<file path="src/rtl/cp0_intc.sv">
// Coprocessor-0 register file and interrupt controller for the multi-cycle MIPS core:
// synchronised level/edge interrupt lines, SR/Cause/EPC/PRId and a single request to the controller.
module cp0_intc #(
    parameter int                   NUM_HWINT   = 6,
    parameter logic [NUM_HWINT-1:0] EDGE_MASK   = '0,
    parameter int                   SYNC_STAGES = 2,
    parameter logic [31:0]          PRID        = 32'h0000_0001
) (
    input  logic                 clk,
    input  logic                 rst,
    input  logic [NUM_HWINT-1:0] hwint,
    input  logic                 exc_ov,
    input  logic                 take,
    input  logic [31:0]          epc_in,
    input  logic                 we,
    input  logic [4:0]           sel,
    input  logic [31:0]          wdata,
    input  logic                 eret,
    output logic [31:0]          rdata,
    output logic                 int_req,
    output logic [4:0]           exc_code,
    output logic [31:0]          epc_out
);

    localparam logic [4:0] SEL_SR    = 5'd12;
    localparam logic [4:0] SEL_CAUSE = 5'd13;
    localparam logic [4:0] SEL_EPC   = 5'd14;
    localparam logic [4:0] SEL_PRID  = 5'd15;
    localparam logic [4:0] CODE_OV   = 5'd12;
    localparam logic [4:0] CODE_INT  = 5'd0;

    logic [NUM_HWINT-1:0] s;
    logic [NUM_HWINT-1:0] sp;
    logic [NUM_HWINT-1:0] ip;
    logic [NUM_HWINT-1:0] ip_next;
    logic [NUM_HWINT-1:0] im;
    logic                 ie;
    logic                 exl;
    logic [4:0]           exc_q;
    logic [29:0]          epc_q;
    logic                 sw_write;
    logic                 wr_sr;
    logic                 wr_cause;
    logic                 wr_epc;
    logic                 pend;
    logic                 unused_epc_lsb;

    // An mtc0 coinciding with take is dropped entirely, including edge-IP clears.
    assign sw_write       = we & ~take;
    assign wr_sr          = sw_write & (sel == SEL_SR);
    assign wr_cause       = sw_write & (sel == SEL_CAUSE);
    assign wr_epc         = sw_write & (sel == SEL_EPC);
    assign unused_epc_lsb = ^epc_in[1:0];

    generate
        if (SYNC_STAGES == 0) begin : g_nosync
            assign s = hwint;
        end else begin : g_sync
            logic [NUM_HWINT-1:0] chain [SYNC_STAGES];

            always_ff @(posedge clk or negedge rst) begin
                if (!rst) begin
                    for (int j = 0; j < SYNC_STAGES; j++) chain[j] <= '0;
                end else begin
                    chain[0] <= hwint;
                    for (int j = 1; j < SYNC_STAGES; j++) chain[j] <= chain[j-1];
                end
            end

            assign s = chain[SYNC_STAGES-1];
        end
    endgenerate

    // Edge bits: a new rising edge beats a same-cycle software clear.
    always_comb begin
        ip_next = '0;
        for (int i = 0; i < NUM_HWINT; i++) begin
            if (EDGE_MASK[i]) begin
                ip_next[i] = (s[i] & ~sp[i]) | (ip[i] & ~(wr_cause & ~wdata[10+i]));
            end else begin
                ip_next[i] = s[i];
            end
        end
    end

    always_ff @(posedge clk or negedge rst) begin
        if (!rst) begin
            sp <= '0;
            ip <= '0;
        end else begin
            sp <= s;
            ip <= ip_next;
        end
    end

    always_ff @(posedge clk or negedge rst) begin
        if (!rst) begin
            im    <= '0;
            ie    <= 1'b0;
            exl   <= 1'b0;
            exc_q <= '0;
            epc_q <= '0;
        end else if (take) begin
            exl   <= 1'b1;
            exc_q <= exc_code;
            epc_q <= epc_in[31:2];
        end else begin
            if (wr_sr) begin
                im  <= wdata[9+NUM_HWINT:10];
                exl <= wdata[1];
                ie  <= wdata[0];
            end else if (eret) begin
                exl <= 1'b0;
            end
            if (wr_epc) begin
                epc_q <= wdata[31:2];
            end
        end
    end

    assign pend     = (|(ip & im)) & ie & ~exl;
    assign int_req  = exc_ov | pend;
    assign exc_code = exc_ov ? CODE_OV : CODE_INT;
    assign epc_out  = {epc_q, 2'b00};

    always_comb begin
        rdata = '0;
        case (sel)
            SEL_SR: begin
                rdata[9+NUM_HWINT:10] = im;
                rdata[1]              = exl;
                rdata[0]              = ie;
            end
            SEL_CAUSE: begin
                rdata[9+NUM_HWINT:10] = ip;
                rdata[6:2]            = exc_q;
            end
            SEL_EPC:  rdata = {epc_q, 2'b00};
            SEL_PRID: rdata = PRID;
            default:  rdata = '0;
        endcase
    end

endmodule
</file>
<file path="config.mk">
export PLATFORM = asap7
export DESIGN_NAME = cp0_intc
export DESIGN_NICKNAME = d
export VERILOG_FILES = /design/src/rtl/cp0_intc.sv
export SDC_FILE = /design/constraint.sdc
export NUM_CORES = 1
export LEC_CHECK = 0
export ABC_AREA = 1
export BUFFER_PORTS_ARGS = -buffer_cell BUFx2_ASAP7_75t_R
export CELL_PAD_IN_SITES_DETAIL_PLACEMENT = 1
export CELL_PAD_IN_SITES_GLOBAL_PLACEMENT = 1
export CORE_ASPECT_RATIO = 2
export CORE_UTILIZATION = 25
export CORNER = TC
export DETAILED_ROUTE_END_ITERATION = 10
export HOLD_SLACK_MARGIN = 3.0
export PLACE_DENSITY_LB_ADDON = 0.1
export SLEW_MARGIN = 40
export SYNTH_ARGS = -nofsm -noshare
export SYNTH_HDL_FRONTEND = slang
export SYNTH_SLANG_ARGS = --single-unit
export TNS_END_PERCENT = 10
</file>
<file path="constraint.sdc">
# times in ps, capacitances in fF
create_clock -name clk -period 528 [get_ports clk]
set_input_delay 26.4 -clock clk [delete_from_list [all_inputs] [get_ports clk]]
set_output_delay 26.4 -clock clk [all_outputs]
set_load 0.5 [all_outputs]
</file>
==> results of run 1 <==
final cells by class:
type                       count  area (um2)  area share (%)
clock inverter                 3       0.248           0.324
multi-input combinational    247        26.6            34.7
tap                          152        4.43            5.78
tie                           62        2.71            3.54
sequential                    57        21.6            28.2
timing repair buffer         219        16.8            21.9
clock buffer                  13        1.65            2.15
inverter                      58        2.60            3.39
cells in the mapped netlist (all sizes together):
cell	count	area (um2)
OAI21	34	3.97
OR4	6	0.612
AND3	23	2.01
TIEHI	1	0.0437
OA22	2	0.292
TIELO	1	0.0437
DFFASRHQN	57	21.6
NAND2	53	4.69
AO32	1	0.117
AND2	37	3.24
OAI22	1	0.146
AO21	30	2.62
NAND3	45	7.35
INV	58	2.57
NOR2	9	0.846
AOI21	6	0.700
BUF	31	2.39
final timing paths:
path | end | slack (ps) | cells past startpoint
max in group asynchronous | g_sync.chain[11] | 402 | 7
max | rdata[13] | 258 | 7
min | im[1] | 7 | 4
max reg2reg | exl | 377 | 4
min in group asynchronous | epc_q[24] | 19 | 5
min reg2reg | ip[5] | 44 | 1
per-layer routing:
metal  routed length [um]  vias to the layer above  GRT usage, %  share of wire, %
M1                      -                     1711             -                 -
M2                    582                     2353          13.8                39
M3                    713                      169          13.4                48
M4                    118                       64          2.69               8.0
M5                     64                        0          2.55               4.3
M6                      0                        0             0                 0
M7                      0                        -             0                 0
flip-flops by register name, indices dropped and copies added, names as in the netlist:
name	count
ip_next	6
im	6
exl	1
g_sync.chain	6
ie	1
ip	6
epc_q	30
exc_q	1
where the power goes:
group	total, mW	internal (mW)	switching, mW
combinational	0.0922	0.0431	0.0491
clock	0.110	0.0597	0.0507
sequential	0.116	0.112	0.00447
worst register-to-register path: cells and delay by family, from the launching register on:
family	cells	stage delay, ps
and+or+nand+nor	3	48
buffers and inverters	1	19
DFF	1	71
metrics by stage:
step / cell area [um2] / util (%) / power (mW)
floorplan: 55.9 / - / 0.174
global placement: 68.9 / 32.7 / 0.202
detailed placement: 68.9 / 32.7 / 0.202
CTS: 75.4 / 35.8 / 0.322
global route: 76.6 / 36.4 / 0.334
finish: 76.6 / 36.4 / 0.319
logic make-up after synthesis:
| family | after synthesis | synth area share [%] |
|---|---|---|
| buf+inv | 89 | 9.31 |
| flops | 57 | 40.6 |
| other cells | 2 | 0.164 |
| compound gates | 74 | 14.7 |
| simple gates | 173 | 35.2 |
==> impl_metrics.py, run 1 <==
metrics = {
    "outcome": {
        "outcome": "finished, final reports clean",
    },
    "worst_setup_path": {
        "cp_slowest_stage_delay_ps": 56,
        "required_ps": 502,
        "start_kind": "input pin",
        "cpMaxStageDelayCell": "AND2x2",
        "critical_path_class": "input pin to output pin",
        "timing.rr.start": "exl",
        "crit_top_cell": "BUFx2",
        "cp_max_fo": 24,
        "cp_top_family": "simple AND/OR/NAND/NOR gates",
        "cp_cell_sequence": "BUFx2 -> NAND2x2 -> NOR2x2 -> AND2x2 -> NAND2x1 -> NAND3x1 -> BUFx2",
        "critical_path_buf_inv_count": 2,
        "cp-end-kind": "output pin",
        "startpoint": "sel[3]",
        "cp.arrival_ps": 243,
    },
    "final_layout": {
        "diodes": 0,
        "syn_to_final_growth_pct": 43.9,
        "final_cell_mix": "209 x BUFx2, 57 x DFFASRHQNx1, 57 x TIEHIx1, 55 x INVx1, 52 x NAND2x1",
        "final_common_cell": "BUFx2",
        "layout.nets": 735,
        "stdcell_count": 811,
        "layout-drive-gt1-share_pct": 42.5,
        "fillers": 1369,
    },
    "clock_tree": {
        "cts_made_buffers": 9,
        "clock-sinks": 57,
        "clkTransAtPathRegs_ps": 22,
        "postCtsSetupBuffers": 0,
        "cts_root_buf": "BUFx4",
        "cts_resized": 0,
        "clock_latency_ps": 63,
        "h-tree-depth": 3,
        "postCtsHoldBufs": 63,
        "max-clock-path-buffers": 2,
        "cts_tree": "done",
    },
    "sta": {
        "rsz0062_at_grt": "no",
        "setup_viol": 0,
        "layout_setup_ws_ps": 258,
        "fin_crit_ps": 270,
        "max_freq_ghz": 3.71,
        "finClkSkew_ps": 2.76,
        "hold_violations": 0,
        "slew_viol_final": 0,
        "period_share_pct": 51.1,
        "whs_ps": 6.93,
        "worst_pin_slew_ps": 173,
        "fin_setup_tns_ps": 0,
        "maxSlewHeadroom_pct": 46.1,
    },
    "route": {
        "initialDrtViolationCount": 110,
        "ant_nets": 0,
        "via_per_inst": 5.30,
        "drt-wirelength-per-cell_um": 1.82,
        "dr.pass1.iters": 3,
        "vias": 4297,
        "routed_wl_um": 1480,
        "drc": 0,
    },
    "pwr": {
        "vdd_drop_max_mv": 0.909,
        "power_density_nw_per_um2": 4160,
        "p_leak_nw": 52.5,
    },
    "placed_design": {
        "gp_congestion": 0.524,
        "placed_cells": 725,
        "dp_hpwl_um": 1040,
        "io_buffer_count": 143,
        "dpl_worst_slack_ps": 199,
    },
    "floorplanning": {
        "core_um2": 211,
        "io_pins": 151,
        "dieWidth_um": 12.3,
        "rows": 76,
        "die-area_um2": 279,
        "dieHeight_um": 22.6,
        "start_util_pct": 25.3,
    },
    "job": {
        "maxCapViolCount": 0,
    },
    "synth": {
        "ys_ff_latch": 57,
        "ys_types": 24,
        "syn_avg_cell_area_um2": 0.135,
        "netlist_instances": 395,
        "yosysSeqAreaShare_pct": 40.6,
        "yosysWarnings": 1,
        "syn_area_um2": 53.2,
    },
    "global_routing": {
        "grt_util_all_layers_pct": 6.64,
        "grt_pass1_vias": 4483,
        "grt_pass1_wl_um": 2310,
        "grt_max_degree": 55,
        "overflow": 0,
    },
    "min_path": {
        "min-delay-start": "wdata[11]",
        "min-delay-path-class": "input pin to flop",
    },
}
Power figures use the tool's default switching activity.
==> run 2, diff against run 1 <==
Settings changed: ABC_AREA 1 to 0.
Clock period 528 ps to 220 ps, I/O delays scaled along.
==> run 2 against run 1 <==
Compared with the run above: the flow now finishes with violations (setup timing); hold slack worse by 0.16 ps; utilization rose by 6.1 points; first-iteration DRC count fell by 42%; wire length fell by 9.0%; cell count is 1.5% lower; area after synthesis fell by 18%; setup slack got worse by 270 ps; clock skew up 0.22 ps; non-clock buffer count rose by 93; sequential cell count unchanged; largest power group unchanged.
==> impl_metrics.py, run 2 <==
metrics = {
    "synth": {
        "synth_top_area_cell": "DFFASRHQNx1",
        "syn_area_um2": 43.8,
        "syn_avg_cell_area_um2": 0.148,
        "synthAdderAreaFrac_pct": 0,
        "ys_ff_latch": 57,
        "synth_comb_area_leader": "compound AO/OA/AOI/OAI gates",
        "synth_xor_area_share_pct": 0,
        "synth_ff_type": "DFFASRHQNx1",
        "yosys.area_share.simple_pct": 16.4,
        "synth_commonest_cells": "57 x DFFASRHQNx1, 48 x INVx1, 33 x OA22x2, 29 x AND2x2, 29 x AO21x1",
        "synthArstFlopShare_pct": 100,
        "post-synth-top-area-fraction_pct": 49.3,
        "netlist_instances": 297,
        "yosysSeqAreaShare_pct": 49.3,
        "synth_compound_area_share_pct": 24.2,
        "ys_types": 27,
        "yosysWarnings": 1,
        "yosysMostFrequentCell": "DFFASRHQNx1",
        "ys_top_cells_by_area": "DFFASRHQNx1 49%, OA22x2 11%, AND2x2 5.8%",
    },
    "clock_tree": {
        "clock_latency_ps": 62,
        "cts_root_buf": "BUFx4",
        "max-clock-path-buffers": 2,
        "cts_made_buffers": 9,
        "clock-sinks": 57,
        "h-tree-depth": 3,
        "clkTransAtPathRegs_ps": 21,
        "cts_tree": "done",
    },
    "final_layout": {
        "final_cell_mix": "286 x BUFx2, 57 x DFFASRHQNx1, 57 x TIEHIx1, 48 x INVx1, 33 x OA22x2",
        "diodes": 0,
        "syn_to_final_growth_pct": 67.8,
        "regMostFlops": "epc_q",
        "layout.nets": 737,
        "layout-drive-gt1-share_pct": 61.4,
        "stdcell_count": 799,
        "final_common_cell": "BUFx2",
        "largest_reg_flops": 30,
        "fin_util_pct": 42.5,
    },
    "worst_setup_path": {
        "cp-end-kind": "output pin",
        "start_kind": "flop",
        "cpMaxStageDelayCell": "DFFASRHQNx1",
        "cp.arrival_ps": 220,
        "reg2reg_to": "epc_q[26]",
        "cp_slowest_stage_delay_ps": 66,
        "cp_max_fo": 2,
        "critical_path_class": "flop to output pin",
        "rrSetupSlack_ps": 50,
        "required_ps": 209,
        "cp_cell_sequence": "OAI22x1 -> OR3x1 -> AO21x1 -> BUFx3",
        "timing.rr.start": "epc_q[26]",
        "reg2reg_depth": 4,
    },
    "global_routing": {
        "overflow": 0,
        "grt_pass1_vias": 4212,
        "grt_max_degree": 24,
        "grt_util_all_layers_pct": 7.08,
        "grt_pass1_wl_um": 2050,
    },
    "route": {
        "vias": 4104,
        "via_per_inst": 5.14,
        "initialDrtViolationCount": 64,
        "dr_wl_m3_um": 627,
        "drt-wirelength-per-cell_um": 1.68,
        "wl_m2_um": 510,
        "ant_nets": 0,
        "routed_wl_um": 1350,
        "drc": 0,
        "routed-wl-m4_um": 144,
        "dr.pass1.iters": 2,
    },
    "floorplanning": {
        "die-area_um2": 235,
        "start_util_pct": 25.3,
        "io_pins": 151,
        "rows": 69,
        "dieWidth_um": 11.4,
        "core_um2": 173,
        "dieHeight_um": 20.7,
    },
    "job": {
        "maxCapViolCount": 0,
    },
    "sta": {
        "finClkSkew_ps": 2.98,
        "worst_pin_slew_ps": 76.0,
        "maxSlewHeadroom_pct": 76.2,
        "slew_viol_final": 0,
        "fin_setup_tns_ps": -24.1,
        "rsz0062_at_grt": "yes",
        "fin_crit_ps": 231,
        "layout_setup_ws_ps": -11.1,
        "period_share_pct": 105,
        "setup_viol": 5,
        "hold_violations": 0,
        "max_freq_ghz": 4.33,
    },
    "min_path": {
        "min-delay-start": "wdata[24]",
        "min_path_cells": 4,
        "min-delay-path-class": "input pin to flop",
        "hold_path_end": "epc_q[22]",
    },
    "pwr": {
        "vdd_drop_max_mv": 2.60,
        "power_density_nw_per_um2": 10400,
        "p_leak_nw": 55.7,
    },
    "outcome": {
        "violations": "setup timing",
        "outcome": "finished, violations left",
    },
    "placed_design": {
        "placed_cells": 628,
        "gp_congestion": 0.534,
        "dpl_worst_slack_ps": 15.6,
        "io_buffer_count": 143,
        "dp_hpwl_um": 946,
    },
}
[run 2: worst max-delay path by stage]
| stage | startpoint | end | cells past startpoint |
|---|---|---|---|
| 2_1_floorplan | sel[4] | im[4] | 6 |
| 3_3_place_gp | sel[2] | epc_q[29] | 6 |
| 3_5_place_dp | sel[2] | epc_q[29] | 6 |
| 4_1_cts | ip[0] | int_req | 4 |
| 5_1_grt | ip[0] | int_req | 4 |
| 6_report | ip[0] | int_req | 4 |
[run 2: cell type report]
cell class,count,area (um2)
Tie cell,62,2.71
Fill cell,1282,99.5
Clock inverter,3,0.262
Multi-Input combinational cell,166,17.8
Clock buffer,13,1.47
Sequential cell,57,21.6
Tap cell,138,4.02
Inverter,48,2.10
Timing Repair Buffer,312,23.6
[run 2: cells by family (layout without fill, tap and decap cells)]
family | after synthesis | count (layout)
flops | 57 | 57
compound gates | 89 | 89
simple gates | 77 | 77
other cells | 2 | 62
buf+inv | 72 | 376
[run 2: worst max-delay path: cells and delay by family, from the launching register on]
kind	cells	cell delay, ps
buf+inv	1	18
simple gates	1	33
flops	1	66
compound gates	2	40
[run 2: metrics by stage]
step           cell area, um2  power [mW]  hold slack (ps)
2_1_floorplan            46.4       0.400            -10.2
3_3_place_gp             60.3       0.465             16.4
3_5_place_dp             60.3       0.466             16.5
4_1_cts                  72.4       0.769            -21.7
5_1_grt                  73.5       0.797             3.32
6_report                 73.5       0.767             6.77
[run 2: power breakdown]
part	switching (mW)	internal (mW)
Sequential	0.0187	0.284
Clock	0.122	0.127
Combinational	0.0824	0.133
[run 2: routing by layer]
metal	up-vias	GRT usage, %	share of wire, %
M7	-	0	0
M6	0	0	0
M5	0	2.88	4.7
M4	69	3.63	11
M3	222	13.9	47
M2	2185	14.4	38
M1	1628	-	-
[run 2: timing repair]
item / 4_1_cts / 5_1_grt
gates resized for setup: 6 / 0
setup buffers: 8 / 0
hold buffers: 132 / 15
setup endpoints to repair: 2 / 6
pin swaps: 4 / 4
endpoints found under the hold margin: 69 / 11
==> run 3, diff against run 2 <==
Settings changed: CTS_BUF_LIST set to BUFx4_ASAP7_75t_R BUFx8_ASAP7_75t_R BUFx16f_ASAP7_75t_R.
==> run 3 against run 2 <==
Compared with the run above: the flow still finishes with violations (setup timing); total power shrank 4.0%; sequential power is essentially flat; die area is the same; via count shrank 0.66%; global-route usage is essentially flat; non-clock buffer count shrank 3; largest cell class unchanged; highest routed layer unchanged.
==> impl_metrics.py, run 3 (synthesis results as in run 2) <==
metrics = {
    "worst_setup_path": {
        "cp_cell_sequence": "OAI22x1 -> OR3x1 -> AO21x1 -> BUFx3",
        "critical_path_buf_inv_count": 1,
        "cp_max_fo": 2,
        "cp_top_family": "flip-flops",
        "critical_path_class": "flop to output pin",
        "required_ps": 209,
        "cpMaxStageDelayCell": "DFFASRHQNx1",
        "start_kind": "flop",
        "cp.arrival_ps": 220,
        "cp_slowest_stage_delay_ps": 66,
        "cp-end-kind": "output pin",
    },
    "floorplanning": {
        "die-area_um2": 235,
        "core_um2": 173,
        "start_util_pct": 25.3,
        "io_pins": 151,
        "dieHeight_um": 20.7,
        "rows": 69,
        "dieWidth_um": 11.4,
    },
    "placed_design": {
        "dp_hpwl_um": 946,
        "placed_cells": 628,
        "io_buffer_count": 143,
        "gp_congestion": 0.534,
    },
    "final_layout": {
        "layout.nets": 734,
        "layout-drive-gt1-share_pct": 61.2,
        "regMostFlops": "epc_q",
        "diodes": 0,
        "stdcell_count": 796,
        "final_common_cell": "BUFx2",
        "syn_to_final_growth_pct": 66.7,
        "largest_reg_flops": 30,
        "seq_area_um2": 21.6,
        "final_cell_mix": "281 x BUFx2, 57 x DFFASRHQNx1, 57 x TIEHIx1, 48 x INVx1, 33 x OA22x2",
        "fillers": 1279,
        "fin_util_pct": 42.2,
        "multiInputGateArea_um2": 17.8,
    },
    "clock_tree": {
        "cts_made_buffers": 9,
        "cts_root_buf": "BUFx4",
        "h-tree-depth": 3,
        "max-clock-path-buffers": 2,
        "clkTransAtPathRegs_ps": 21,
        "clock-sinks": 57,
        "cts_tree": "done",
        "clock_latency_ps": 62,
    },
    "route": {
        "vias": 4077,
        "ant_nets": 0,
        "via_per_inst": 5.12,
        "initialDrtViolationCount": 56,
        "drt-wirelength-per-cell_um": 1.68,
        "routed_wl_um": 1340,
        "drc": 0,
        "dr.pass1.iters": 3,
    },
    "global_routing": {
        "grt_pass1_wl_um": 2050,
        "grt_pass1_vias": 4213,
        "grt_max_degree": 24,
        "overflow": 0,
        "grt_util_all_layers_pct": 7.06,
    },
    "outcome": {
        "outcome": "finished, violations left",
        "violations": "setup timing",
    },
    "sta": {
        "rsz0062_at_grt": "yes",
        "layout_setup_ws_ps": -10.9,
        "setup_viol": 5,
        "max_freq_ghz": 4.33,
        "worst_pin_slew_ps": 75.5,
        "finClkSkew_ps": 2.91,
        "period_share_pct": 105,
        "fin_crit_ps": 231,
        "hold_violations": 0,
        "slew_viol_final": 0,
        "whs_ps": 7.09,
        "maxSlewHeadroom_pct": 76.4,
    },
    "pwr": {
        "power_density_nw_per_um2": 10100,
        "vdd_drop_max_mv": 2.80,
        "p_leak_nw": 55.1,
    },
    "min_path": {
        "min-delay-path-class": "input pin to flop",
    },
    "job": {
        "maxCapViolCount": 0,
    },
}
==> run 3: cell type report <==
| class | count | share of cell area [%] |
|---|---|---|
| Sequential cell | 57 | 29.6 |
| Timing Repair Buffer | 309 | 32.0 |
| Inverter | 48 | 2.87 |
| Clock buffer | 11 | 1.54 |
| Tap cell | 138 | 5.51 |
| Tie cell | 62 | 3.71 |
| Multi-Input combinational cell | 166 | 24.3 |
| Clock inverter | 5 | 0.519 |
==> run 3: per-layer routing <==
metal / routed length (um) / vias up / GRT usage, %
M3: 628 / 225 / 13.9
M7: 0 / - / 0
M6: 0 / 0 / 0
M2: 499 / 2163 / 14.4
M5: 62 / 0 / 2.73
M1: - / 1622 / -
M4: 148 / 67 / 3.63
==> run 3: metrics by stage <==
step / setup slack (ps) / total power [mW] / area (um2) / setup TNS (ps)
floorplan: 40.5 / 0.400 / 46.4 / 0
global placement: 15.7 / 0.465 / 60.3 / 0
global route: -21.1 / 0.767 / 73.0 / -79.8
CTS: -14.5 / 0.740 / 72.2 / -39.8
detailed placement: 15.6 / 0.466 / 60.3 / 0
finish: -10.9 / 0.737 / 73.0 / -22.7
==> run 3: power by group <==
group	total [mW]	switching, mW	internal, mW	leakage [nW]
clock network	0.219	0.121	0.0980	1.72
registers	0.303	0.0186	0.284	10.6
logic	0.215	0.0820	0.133	42.7
==> run 3: worst reg2reg max path: stages (launching register included) <==
cell	delay [ps]
DFFASRHQNx1	66
INVx1	20
AO221x1	32
OA21x2	21
BUFx2	17
==> run 3: timing repair <==
| action | CTS | global route |
|---|---|---|
| hold buffers | 132 | 12 |
| gates resized for setup | 6 | 0 |
| endpoints found under the setup margin | 2 | 6 |
| setup buffers | 8 | 0 |
| pin swaps | 4 | 4 |
| endpoints found under the hold margin | 69 | 8 |
==> run 3: worst paths after layout <==
check / startpoint / to / slack [ps] / depth (start not counted)
worst max register to register: epc_q[26] / epc_q[26] / 50 / 4
worst max-delay path: ip[0] / int_req / -11 / 4
max in group asynchronous: rst / epc_q[11] / 160 / 5
worst min register to register: ip_next[1] / ip[1] / 44 / 1
worst min-delay path: wdata[24] / epc_q[22] / 7 / 4
min in group asynchronous: rst / im[2] / 18 / 5
